==> src/rtl/gettoniera_pkg.sv <==
// Shared types and constants for the coin-acceptor front end.
package gettoniera_pkg;

  typedef enum logic [1:0] {
    ARM     = 2'd0,
    IDLE    = 2'd1,
    CONFIRM = 2'd2,
    HELD    = 2'd3
  } ch_state_e;

  localparam int unsigned DEF_DEB_CYCLES  = 4;
  localparam int unsigned DEF_LOCK_CYCLES = 8;
  localparam int unsigned DEF_CNT_W       = 8;

  // Bits needed to hold a counter that reaches max_val.
  function automatic int unsigned cnt_width(input int unsigned max_val);
    return (max_val < 2) ? 1 : $clog2(max_val + 1);
  endfunction

  localparam int unsigned DEF_DEB_W  = cnt_width(DEF_DEB_CYCLES);
  localparam int unsigned DEF_LOCK_W = cnt_width(DEF_LOCK_CYCLES);

endpackage

==> src/rtl/gettoniera_coin_debounce.sv <==
// One coin channel: 2-flop synchroniser, arm/confirm/held debounce FSM, one-cycle rise event.
module coin_debounce
  import gettoniera_pkg::*;
#(
  parameter int unsigned DEB_CYCLES = DEF_DEB_CYCLES
) (
  input  logic clk,
  input  logic rst_n,
  input  logic raw_i,
  output logic rise_o
);

  localparam int unsigned DW = cnt_width(DEB_CYCLES);
  localparam logic [DW-1:0] DEB_MAX = DW'(DEB_CYCLES);

  logic          sync1_q, sync2_q;
  ch_state_e     state_q, state_d;
  logic [DW-1:0] deb_q, deb_d, deb_inc;
  logic          rise_q, rise_d;

  always_ff @(posedge clk or negedge rst_n) begin
    if (!rst_n) begin
      sync1_q <= 1'b0;
      sync2_q <= 1'b0;
      state_q <= ARM;
      deb_q   <= '0;
      rise_q  <= 1'b0;
    end else begin
      sync1_q <= raw_i;
      sync2_q <= sync1_q;
      state_q <= state_d;
      deb_q   <= deb_d;
      rise_q  <= rise_d;
    end
  end

  assign deb_inc = deb_q + DW'(1);

  // ARM needs a clean low run before the channel may fire again.
  always_comb begin
    state_d = state_q;
    deb_d   = deb_q;
    rise_d  = 1'b0;
    case (state_q)
      ARM: begin
        if (sync2_q) begin
          deb_d = '0;
        end else if (deb_inc == DEB_MAX) begin
          state_d = IDLE;
          deb_d   = '0;
        end else begin
          deb_d = deb_inc;
        end
      end
      IDLE: begin
        if (sync2_q) begin
          state_d = CONFIRM;
          deb_d   = DW'(1);
        end
      end
      CONFIRM: begin
        if (!sync2_q) begin
          state_d = IDLE;
          deb_d   = '0;
        end else if (deb_inc == DEB_MAX) begin
          state_d = HELD;
          deb_d   = '0;
          rise_d  = 1'b1;
        end else begin
          deb_d = deb_inc;
        end
      end
      HELD: begin
        if (!sync2_q) begin
          state_d = ARM;
          deb_d   = DW'(1);
        end
      end
      default: begin
        state_d = ARM;
        deb_d   = '0;
      end
    endcase
  end

  assign rise_o = rise_q;

endmodule

==> src/rtl/gettoniera.sv <==
// Coin-acceptor front end: per-channel debounce, arbitration with lockout, saturating coin count.
module gettoniera
  import gettoniera_pkg::*;
#(
  parameter int unsigned DEB_CYCLES  = DEF_DEB_CYCLES,
  parameter int unsigned LOCK_CYCLES = DEF_LOCK_CYCLES,
  parameter int unsigned CNT_W       = DEF_CNT_W
) (
  input  logic             clk,
  input  logic             reset,
  input  logic             coin_d_raw,
  input  logic             coin_v_raw,
  output logic             d_o,
  output logic             v_o,
  output logic             reject_o,
  output logic [CNT_W-1:0] coin_cnt_o
);

  localparam int unsigned LW = cnt_width(LOCK_CYCLES);
  localparam logic [CNT_W-1:0] CNT_MAX = {CNT_W{1'b1}};

  logic             d_rise, v_rise;
  logic [LW-1:0]    lock_q, lock_d;
  logic             d_pulse_q, d_pulse_d;
  logic             v_pulse_q, v_pulse_d;
  logic             rej_q, rej_d;
  logic [CNT_W-1:0] cnt_q, cnt_d;

  coin_debounce #(.DEB_CYCLES(DEB_CYCLES)) u_deb_d (
    .clk    (clk),
    .rst_n  (reset),
    .raw_i  (coin_d_raw),
    .rise_o (d_rise)
  );

  coin_debounce #(.DEB_CYCLES(DEB_CYCLES)) u_deb_v (
    .clk    (clk),
    .rst_n  (reset),
    .raw_i  (coin_v_raw),
    .rise_o (v_rise)
  );

  always_ff @(posedge clk or negedge reset) begin
    if (!reset) begin
      lock_q    <= '0;
      d_pulse_q <= 1'b0;
      v_pulse_q <= 1'b0;
      rej_q     <= 1'b0;
      cnt_q     <= '0;
    end else begin
      lock_q    <= lock_d;
      d_pulse_q <= d_pulse_d;
      v_pulse_q <= v_pulse_d;
      rej_q     <= rej_d;
      cnt_q     <= cnt_d;
    end
  end

  // Rejections during lockout do not extend the window; only a fresh decision reloads it.
  always_comb begin
    d_pulse_d = 1'b0;
    v_pulse_d = 1'b0;
    rej_d     = 1'b0;
    cnt_d     = cnt_q;
    lock_d    = (lock_q != '0) ? lock_q - LW'(1) : '0;
    if (d_rise || v_rise) begin
      if (lock_q != '0) begin
        rej_d = 1'b1;
      end else if (d_rise && v_rise) begin
        rej_d  = 1'b1;
        lock_d = LW'(LOCK_CYCLES);
      end else begin
        d_pulse_d = d_rise;
        v_pulse_d = v_rise;
        lock_d    = LW'(LOCK_CYCLES);
        if (cnt_q != CNT_MAX) begin
          cnt_d = cnt_q + CNT_W'(1);
        end
      end
    end
  end

  assign d_o        = d_pulse_q;
  assign v_o        = v_pulse_q;
  assign reject_o   = rej_q;
  assign coin_cnt_o = cnt_q;

endmodule

==> config.mk <==
export PLATFORM = ihp-sg13g2
export DESIGN_NAME = gettoniera
export DESIGN_NICKNAME = d
export VERILOG_FILES = /design/src/rtl/gettoniera_pkg.sv /design/src/rtl/gettoniera_coin_debounce.sv /design/src/rtl/gettoniera.sv
export SDC_FILE = /design/constraint.sdc
export NUM_CORES = 1
export LEC_CHECK = 0
export BUFFER_PORTS_ARGS = -buffer_cell sg13g2_buf_2
export CAP_MARGIN = 20
export CORE_UTILIZATION = 51
export CTS_CLUSTER_DIAMETER = 200
export DETAILED_ROUTE_END_ITERATION = 10
export MAX_ROUTING_LAYER = Metal4
export PLACE_DENSITY = 0.87
export SYNTH_ARGS = -nofsm -noshare
export SYNTH_HDL_FRONTEND = slang
export SYNTH_SLANG_ARGS = --single-unit
export TNS_END_PERCENT = 100
==> constraint.sdc <==
create_clock -name clk -period 1 [get_ports clk]
set_clock_uncertainty 0.05 [all_clocks]
set_input_delay 0.05 -clock clk [delete_from_list [all_inputs] [get_ports clk]]
set_output_delay 0.05 -clock clk [all_outputs]
set_load 0.02 [all_outputs]
Word-level counts from Yosys, hierarchy flattened
Index checks and enable logic that the tools add are counted.

Flip-flop bits (word level): 31. Bits of input ports: 4. Output and inout bits: 11.

Add/sub/neg operators: 4. Eq/ne operators: 19. Mux-type cells: 44. Bitwise gates (word level): 2. Reduce and logical (&&, ||, !) cells: 10.

Operators with widths (count): $mux W3 (10); $mux W2 (12); $pmux W3 S4 (2); $pmux W2 S4 (2); $mux W1 (15); $mux W4 (3); $reduce_and A5 Y1 (2); $add A8 B1 Y8 const B (1); $eq A2 B2 Y1 const B (4); $ne A2 B1 Y1 const B (4); $ne A2 B2 Y1 const B (4); $ne A8 B8 Y1 const B (1); $add A3 B1 Y3 const B (2); $eq A3 B3 Y1 const B (2); $ne A3 B3 Y1 const B (2); $eq A2 B1 Y1 const B (2); $logic_not A2 Y1 (2); $reduce_and A2 Y1 (2); $reduce_and A4 Y1 (1); $reduce_bool A4 Y1 (1); $sub A4 B1 Y4 const B (1); $not A1 Y1 (2); $logic_and A1 B1 Y1 (1); $logic_or A1 B1 Y1 (1).

Depth between registers and ports, before layout
Gate-level depths: netlist of run 1.

Depth in word-level cells: 5. Gate-level depth with buffers: 4.

Cells and area by module
A second synthesis of run 1 with hierarchy kept.

Cell total of the unflattened synthesis: 124. Area total of the unflattened synthesis: 2512.9 um2.

By module, submodules not included: gettoniera (times used 1, cells an instance 72, area an instance 1359.0 um2, sequential area each 734.8 um2); coin_debounce (times used 2, cells an instance 26, area an instance 577.0 um2, sequential area each 391.9 um2).

Least setup slack after synthesis of run 1
OpenSTA, ideal clock, no wires.

Kind: flip-flop to flip-flop. From: register cnt_q[2], in the netlist coin_cnt_o[2]. To: register cnt_q[6], in the netlist coin_cnt_o[6]. Setup time: 123 ps. Arrival time: 846 ps. Path slack: -18 ps. Stages on the path, launching flop included: 4. Cell sequence: dfrbpq_1 > nand4_1 > nor4_2 > mux2_1.

Word-level cells in the longest chain between the ends: 2.

RTL lines: from (decl) (RTL line gettoniera.sv:27) `logic [CNT_W-1:0] cnt_q, cnt_d;`; from (signal assigned) (RTL line gettoniera.sv:55) `cnt_q <= cnt_d;`; parallel branches: the longest is 2 deep, another holds $add A8 B1 Y8.

Several ways; the timed one is not identified. A chain may end at the register's enable or synchronous reset.

Final worst setup path of run 1
From: register lock_q[0]. To: register cnt_q[3], in the netlist coin_cnt_o[3].

Word-level cells in the longest chain between the ends: 3.

RTL lines: from (decl) (RTL line gettoniera.sv:23) `logic [LW-1:0] lock_q, lock_d;`; from (signal assigned) (RTL line gettoniera.sv:51) `lock_q <= lock_d;`; $reduce_bool A4 Y1 (RTL line gettoniera.sv:67) `if (lock_q != '0) begin`; $not A1 Y1 (no line); $reduce_and A4 Y1 (no line).

No other way between the ends.

==> results.ini, run 1 <==
[timing]
fin_crit_sh_pct=98.9
rsz0062_at_grt=true
max_freq_ghz=1.01
min_period_ns=0.989
slew_headroom_pct=91.0
hold_slack_ns=0.146
worst_pin_slew_ns=0.225
hold_violations=0
drv_fanout=0
fin_setup_tns_ns=0
slew_violations=0
setup_viol=0
setup_ws_ns=0.0107

[critical_path]
cp_max_fo=4
cp-end-kind=flop
worst_path_dominant_cell_family=simple AND/OR/NAND/NOR gates
startpoint_type=flop
path_cells=or4_1 -> buf_4 -> nor4_2 -> mux2_1
cp.arrival_ns=1.04
cp_slowest_stage_delay_ns=0.23
slowest_stage=or4_1
crit_buf_inv=1
worstPathRequired_ns=1.05
worstSetupPathType=flop to flop

[logic_synthesis]
synth_seq_cells=31
synth_comb_area_leader=simple AND/OR/NAND/NOR gates
netlist.area_leader.share_pct=60.7
synthMuxAreaShare_pct=5.08
yosys_warnings=1
yosys-top-cells-area=dfrbpq_1 (61%), mux2_1 (5.1%), nor2_1 (4.1%)
yosysTopAreaCell=dfrbpq_1
syn_area_per_cell_um2=20.0
syn_inst=125
synth-seq-area-share_pct=60.7
synthSimpleGateAreaFrac_pct=20.8
synth_compound_area_share_pct=6.39
synth-main-ff-cell=dfrbpq_1
synth_xor_area_share_pct=4.64
yosysUniqueCellTypes=24
syn_area_mm2=0.00250
synth_nets=129

[pwr]
p_leak_nw=122
p_seq_share_pct=63.6
p_int_mw=2.60
p_clk_share_pct=20.8
switchingPower_uw=664
peakVddDrop_v=0.00792
power_mw=3.26
p_sw_share_pct=20.3
power_density_mw_per_mm2=1070
pwr-share-comb_pct=15.6

[global_routing]
grt_pass1_vias=1091
grtUsageTotal_pct=7.31
grt_overflow_total=0
antenna_found_initial=0
grt_max_degree=9
grt_pass1_wl_um=6190

[placed_design]
io_buffers=14
pre_cts_slack_ns=-0.0160
hpwl_um=2640
place_congestion=0.563

[routing]
antenna_left=0
drcViolationCount=0
dr.pass1.iters=4
dr_wl_metal4_um=110
viasPerCell=5.82
dr_total_vias=1042
drtIter0Drc=87
wl_metal2_um=2150
top_layer=Metal4
metal3WireLength_um=1550
drt-total-wl_um=3810
wl_per_cell_um=21.3

[cts]
clk_pin_slew_ns=0.04
clk_latency_ns=0.21
numClockSinks=31
cts_root_buf=buf_4
h-tree-depth=3
cts_buffers=9
clockBufferDepth=2
tritoncts=done

[floorplanning]
coreArea_mm2=0.00474
die_width_um=105
die-area_mm2=0.0110
die_height_um=105
ios=15
rows=18
taps=0
start_util_pct=52.8

[final_layout]
drive_above_1_share_pct=21.8
final_cell_mix=dfrbpq_1 (25), buf_1 (24), buf_2 (16), nor2_1 (13), buf_4 (11)
final_nets=179
fill_cells=234
final_common_cell=dfrbpq_1
final_util_pct=64.6
n_antenna_cell=0
syn_to_final_growth_pct=22.4

[job]
maxCapViolCount=0

[hold_path]
min_path_type=flop to flop

[outcome]
status=completed

==> worst paths after layout <==
check	from	to	slack, ns	depth (start not counted)
min reg2reg	u_deb_d.sync1_q$_DFF_PN0_	u_deb_d.sync2_q$_DFF_PN0_	0.15	0
max in group asynchronous	reset	coin_cnt_o[5]$_DFFE_PN0P_	0.23	3
min in group asynchronous	reset	lock_q[2]$_DFF_PN0_	0.37	2
min	u_deb_d.sync1_q$_DFF_PN0_	u_deb_d.sync2_q$_DFF_PN0_	0.15	0
max reg2reg	lock_q[0]$_DFF_PN0_	coin_cnt_o[3]$_DFFE_PN0P_	0.01	4
max	lock_q[0]$_DFF_PN0_	coin_cnt_o[3]$_DFFE_PN0P_	0.01	4
==> through the flow <==
step	instances	area (um2)
CTS	172	2970
finish	179	3060
floorplan	125	2500
detailed placement	153	2730
global route	179	3060
global placement	153	2730
==> cell type report <==
class	instances	area [um2]	share of cell area [%]
inverter	8	43.5	1.42
multi-input combinational	85	953	31.1
clock inverter	1	5.44	0.178
clock buffer	14	167	5.46
timing repair buffer	40	361	11.8
sequential	31	1530	50.0
==> power groups by stage <==
stage / sequential [mW] / combinational [mW] / clock, mW
final: 2.08 / 0.508 / 0.680
after global placement: 2.07 / 0.433 / 0
after detailed placement: 2.09 / 0.458 / 0
after global routing: 2.10 / 0.563 / 0.759
after CTS: 2.07 / 0.489 / 0.707
after floorplan: 2.09 / 0.318 / 0
==> metal layers <==
layer	track usage, %	vias up
Metal4	0	0
Metal5	-	-
Metal2	13.9	461
Metal3	7.85	19
Metal1	-	562
==> kinds of logic after synthesis <==
logic type                count (synthesis)
AOI/OAI and AO/OA                        15
xor gates and xnor gates                  8
buffers and inverters                     9
DFF                                      31
muxes                                     7
and+or+nand+nor                          55
==> cell usage after synthesis, types with 2 or more instances <==
cell and number:
nand2_1 9, a221oi_1 3, nor3_1 5, nand4_1 3, nor4_2 2, nor2_1 14
a21oi_1 4, nand2b_1 3, and4_1 2, xor2_1 5, and2_1 3, a21o_1 2
nand3_1 2, nand3b_1 4, mux2_1 7, xnor2_1 3, o21ai_1 6, inv_1 8
nor2b_1 5, dfrbpq_1 31
==> state kept, by name, indices dropped and copies added, names as in the netlist <==
signal and count:
u_deb_v.state_q 2, u_deb_v.sync2_q 1, u_deb_d.sync1_q 1, u_deb_v.rise_o 1
u_deb_v.deb_q 3, u_deb_d.state_q 2, lock_q 4, v_o 1
coin_cnt_o 8, u_deb_d.sync2_q 1, u_deb_v.sync1_q 1, d_o 1
u_deb_d.rise_o 1, u_deb_d.deb_q 3, reject_o 1
==> timing repair <==
item / CTS / global route
hold buffers: 3 / 0
endpoints found under the setup margin: 2 / 9
resized for setup: 1 / 9
pin swaps: 2 / 4
setup buffers: 1 / 7
hold endpoints to repair: 3 / 0
Power figures use the tool's default switching activity.
==> inputs of run 2 (changes only) <==
CORE_UTILIZATION = 53   (was 51)
CTS_BUF_LIST = sg13g2_buf_4 sg13g2_buf_8   (was unset)
PLACE_DENSITY = 0.86   (was 0.87)
==> results.ini, run 2 (same netlist as run 1, synthesis figures left out) <==
[outcome]
status=completed

[floorplanning]
die_height_um=104  ; -1.3%
coreArea_mm2=0.00438  ; -7.5%
rows=17  ; -1
start_util_pct=57.1  ; +4.3 points
taps=0  ; unchanged
die_width_um=104  ; -1.3%
die-area_mm2=0.0108  ; -2.5%
ios=15  ; unchanged

[timing]
slew_headroom_pct=89.5  ; -1.5 points
drv_fanout=0  ; unchanged
rsz0062_at_grt=true
min_period_ns=1.00  ; +0.0106 ns
worst_pin_slew_ns=0.262  ; +0.0370 ns
fin_crit_sh_pct=100  ; +1.1 points
setup_ws_ns=0.0000866  ; -0.0106 ns
setup_viol=0  ; unchanged
fin_setup_tns_ns=0  ; unchanged
slew_violations=0  ; unchanged
max_freq_ghz=1.00  ; -1.1%
hold_violations=0  ; unchanged

[critical_path]
worst_path_dominant_cell_family=simple AND/OR/NAND/NOR gates
startpoint_type=flop
cp-end-kind=flop
slowest_stage=or4_1
worstSetupPathType=flop to flop
worstPathRequired_ns=1.04  ; about the same
cp_slowest_stage_delay_ns=0.28  ; +0.05 ns
cp_max_fo=5  ; +1
path_cells=or4_1 -> nor4_2 -> mux2_1
crit_buf_inv=0  ; -1
cp.arrival_ns=1.04  ; about the same

[placed_design]
hpwl_um=2590  ; -1.8%
io_buffers=14  ; unchanged
place_area_mm2=0.00271  ; -0.53%
place_congestion=0.563  ; about the same
pre_cts_slack_ns=-0.00805  ; +0.00799 ns

[cts]
clockBufferDepth=2  ; unchanged
cts_buffers=9  ; unchanged
clk_pin_slew_ns=0.04  ; about the same
cts_root_buf=buf_4
numClockSinks=31  ; unchanged
tritoncts=done
clk_latency_ns=0.21  ; about the same
h-tree-depth=3  ; unchanged

[final_layout]
syn_to_final_growth_pct=16.8
largest_reg_flops=8  ; unchanged
drive_above_1_share_pct=17.2  ; -4.6 points
final_cell_mix=dfrbpq_1 (28), inv_1 (14), buf_2 (14), buf_1 (14), nor2_1 (13)
n_antenna_cell=0  ; unchanged
fill_cells=209  ; -11%
final_nets=169  ; -5.6%
final_common_cell=dfrbpq_1
stdcell_area_mm2=0.00292  ; -4.6%

[global_routing]
grt_overflow_total=0  ; unchanged
grtUsageTotal_pct=7.09  ; -0.22 points
grt_pass1_wl_um=5980  ; -3.5%
grt_pass1_vias=977  ; -10%
grt_max_degree=9  ; unchanged
antenna_found_initial=0  ; unchanged

[routing]
wl_per_cell_um=20.7  ; -2.7%
drt-total-wl_um=3500  ; -8.1%
drtIter0Drc=84  ; -3.4%
drcViolationCount=0  ; unchanged
viasPerCell=5.71  ; -1.9%
dr.pass1.iters=4  ; unchanged
antenna_left=0  ; unchanged
dr_total_vias=965  ; -7.4%

[pwr]
peakVddDrop_v=0.00858  ; +8.3%
p_leak_nw=106  ; -13%
power_density_mw_per_mm2=1080  ; +1.6%
power_mw=3.17  ; -3.0%

[hold_path]
min_path_type=input port to async pin

[job]
maxCapViolCount=0  ; unchanged

==> run 2: cell types whose count changed in the layout (fill, tap and decap cells not counted), moves of 2 or more <==
cell	previous run	this run
nor3_1	3	5
buf_4	11	9
dfrbpq_2	6	3
buf_1	24	14
nor3_2	2	0
buf_2	16	14
inv_1	9	14
dfrbpq_1	25	28
==> run 2: worst reg2reg max path: cells and delay by family (launching register included) <==
| family | cells | stage delay (ns) |
|---|---|---|
| multiplexers | 1 | 0.19 |
| AND/OR/NAND/NOR | 2 | 0.45 |
| flip-flops | 1 | 0.19 |
==> run 2: what timing repair did <==
item	in CTS	in global routing
resized for setup	0	2
cloned	0	0
pin swaps	2	2
setup buffers	1	0
setup endpoints to repair	1	7
endpoints found under the hold margin	2	0
hold buffers	2	0
==> run 2: final timing paths <==
kind,startpoint,to,slack [ns],cells past startpoint
setup / recovery,lock_q[2]$_DFF_PN0_,coin_cnt_o[6]$_DFFE_PN0P_,0.00009,3
hold / removal,reset,u_deb_v.sync1_q$_DFF_PN0_,0.008,1
setup reg to reg,lock_q[2]$_DFF_PN0_,coin_cnt_o[6]$_DFFE_PN0P_,0.00009,3
hold reg to reg,u_deb_v.sync1_q$_DFF_PN0_,u_deb_v.sync2_q$_DFF_PN0_,0.14,0
max in group asynchronous,reset,coin_cnt_o[0]$_DFFE_PN0P_,0.60,2
min in group clk,u_deb_v.sync1_q$_DFF_PN0_,u_deb_v.sync2_q$_DFF_PN0_,0.14,0
==> run 2: layer usage <==
metal / global-route usage [%] / up-vias / wire length (um)
Metal1: - / 539 / -
Metal2: 14.3 / 410 / 2090
Metal3: 6.96 / 16 / 1330
Metal4: 0 / 0 / 87
Metal5: - / - / 0
==> run 2: cell type report <==
cell class	instances	area [um2]	share of cell area (%)
Multi-Input combinational cell	85	927	31.8
Clock inverter	6	32.7	1.12
Sequential cell	31	1520	52.2
Inverter	8	43.5	1.49
Clock buffer	9	131	4.47
Timing Repair Buffer	30	261	8.95
==> run 2: power by group <==
part           switching, mW  total [mW]  internal [mW]
Sequential             0.136        2.08           1.95
Combinational          0.215       0.444          0.229
Clock                  0.292       0.639          0.347
Total                  0.643        3.17           2.52
==> run 2: through the flow <==
step	instances	hold WS, ns	util [%]
after floorplan	125	0.0322	-
after global routing	169	0.00844	66.7
after CTS	169	0.00901	66.5
after global placement	151	0.0914	61.9
after detailed placement	151	0.0928	61.9
final	169	0.00849	66.7
==> inputs of run 3 (changes only) <==
PLACE_DENSITY = unset   (was 0.86)
PLACE_DENSITY_LB_ADDON = 0.2   (was unset)
==> results.ini, run 3 (same netlist as run 1, synthesis figures left out) <==
[floorplanning]
die-area_mm2=0.0108  ; unchanged
ios=15  ; unchanged
rows=17  ; unchanged
taps=0  ; unchanged
die_height_um=104  ; unchanged
start_util_pct=57.1  ; unchanged
coreArea_mm2=0.00438  ; unchanged
die_width_um=104  ; unchanged

[final_layout]
drive_above_1_share_pct=19.3  ; +2.2 points
syn_to_final_growth_pct=19.6
final_util_pct=68.3  ; +1.6 points
largest_reg_flops=8  ; unchanged
finalNonFillerCells=176  ; +4.1%
seq_area_mm2=0.00153  ; +0.24%
stdcell_area_mm2=0.00299  ; +2.4%
multi_input_area_um2=934  ; +0.78%
fill_cells=208  ; -0.48%
final_nets=176  ; +4.1%
n_antenna_cell=0  ; unchanged
final_cell_mix=dfrbpq_1 (26), buf_1 (19), buf_2 (15), inv_1 (14), nor2_1 (13)
final_common_cell=dfrbpq_1

[cts]
numClockSinks=31  ; unchanged
h-tree-depth=3  ; unchanged
clockBufferDepth=2  ; unchanged
cts_root_buf=buf_4
tritoncts=done
clk_pin_slew_ns=0.04  ; about the same
clk_latency_ns=0.21  ; about the same
cts_buffers=9  ; unchanged

[job]
maxCapViolCount=0  ; unchanged

[critical_path]
r2r_cells=4  ; +1
cp_max_fo=3  ; -2
worstPathRequired_ns=1.05  ; about the same
crit_start=lock_q[0]$_DFF_PN0_
worstReg2RegStart=lock_q[0]$_DFF_PN0_
startpoint_type=flop
cp-end-kind=flop
cp.arrival_ns=1.08  ; +0.04 ns
worstSetupPathType=flop to flop

[routing]
drt-total-wl_um=3440  ; -1.9%
dr_wl_metal4_um=22  ; -75%
dr.pass1.iters=4  ; unchanged
metal3WireLength_um=1470  ; +10%
drcViolationCount=0  ; unchanged
wl_metal2_um=1950  ; -6.5%
wl_per_cell_um=19.5  ; -5.8%
viasPerCell=5.71  ; about the same
dr_total_vias=1005  ; +4.1%
antenna_left=0  ; unchanged
drtIter0Drc=44  ; -48%

[pwr]
p_leak_nw=104  ; -2.1%
peakVddDrop_v=0.00873  ; +1.8%
power_density_mw_per_mm2=1070  ; -1.1%

[timing]
max_freq_ghz=0.970  ; -3.0%
slew_headroom_pct=91.4  ; +1.8 points
fin_crit_sh_pct=103  ; +3.1 points
slew_violations=0  ; unchanged
rsz0062_at_grt=true
setup_ws_ns=-0.0309  ; -0.0310 ns
setup_viol=1  ; +1
drv_fanout=0  ; unchanged
hold_violations=0  ; unchanged
worst_pin_slew_ns=0.216  ; -0.0456 ns
min_period_ns=1.03  ; +0.0310 ns

[outcome]
failed_checks=negative setup slack
status=finished with violations

[placed_design]
hpwl_um=2420  ; -6.7%
dp_cells=151  ; unchanged
pre_cts_slack_ns=-0.0199  ; -0.0119 ns
place_congestion=0.560  ; -0.53%
place_area_mm2=0.00271  ; unchanged
io_buffers=14  ; unchanged

[global_routing]
grt_max_degree=9  ; unchanged
grtUsageTotal_pct=6.93  ; -0.16 points
grt_pass1_vias=993  ; +1.6%
antenna_found_initial=0  ; unchanged
grt_overflow_total=0  ; unchanged
grt_pass1_wl_um=5760  ; -3.6%

[hold_path]
min_path_type=input port to async pin

run 3: cell count changes in the layout (fill, tap and decap cells not counted), sizes merged:
| cell | before | now |
|---|---|---|
| buf | 37 | 44 |
run 3: routing by layer:
metal	global-route usage (%)	part of all wire (%)	up-vias
Metal2	12.7	57	441
Metal4	0	0.64	0
Metal3	7.81	43	10
Metal1	-	-	554
Metal5	-	0	-
run 3: area by class of cell:
| class | count | share of cell area [%] |
|---|---|---|
| multi-input cells | 85 | 31.3 |
| clock inverters | 6 | 1.09 |
| flip-flops and latches | 31 | 51.1 |
| clock buffers | 9 | 4.37 |
| inverters | 8 | 1.46 |
| repair buffers | 37 | 10.7 |
run 3: what timing repair did:
| item | 4_1_cts | 5_1_grt |
|---|---|---|
| setup buffers | 2 | 6 |
| hold buffers | 2 | 0 |
| gates resized for setup | 0 | 5 |
| hold endpoints to repair | 2 | 0 |
| pin swaps | 1 | 5 |
| setup endpoints to repair | 1 | 9 |
run 3: critical path, cell delays in order (launching register included):
cell and delay [ns]:
dfrbpq_2 0.19, or4_1 0.24, buf_4 0.10, nor4_2 0.15
mux2_1 0.19
run 3: per-stage QoR:
step	hold slack (ns)	total power, mW	setup TNS [ns]
finish	0.0237	3.21	-0.0309
global route	0.0113	3.37	-0.205
CTS	0.0192	3.21	-0.0286
detailed placement	0.0911	2.53	-0.0199
global placement	0.0917	2.50	-0.00206
floorplan	0.0322	2.41	-0.00358
run 3: path summary, 6_finish.rpt:
kind	endpoint	slack [ns]
max	coin_cnt_o[3]$_DFFE_PN0P_	-0.03
min	coin_cnt_o[4]$_DFFE_PN0P_	0.02
max reg2reg	coin_cnt_o[3]$_DFFE_PN0P_	-0.03
min reg2reg	u_deb_d.sync2_q$_DFF_PN0_	0.15
max in group asynchronous	lock_q[3]$_DFF_PN0_	0.59
min in group clk	u_deb_d.sync2_q$_DFF_PN0_	0.15
run 3: report_power, final:
part           switching (mW)  internal (mW)
combinational           0.230          0.254
clock                   0.299          0.347
sequential              0.127           1.95
total                   0.656           2.55
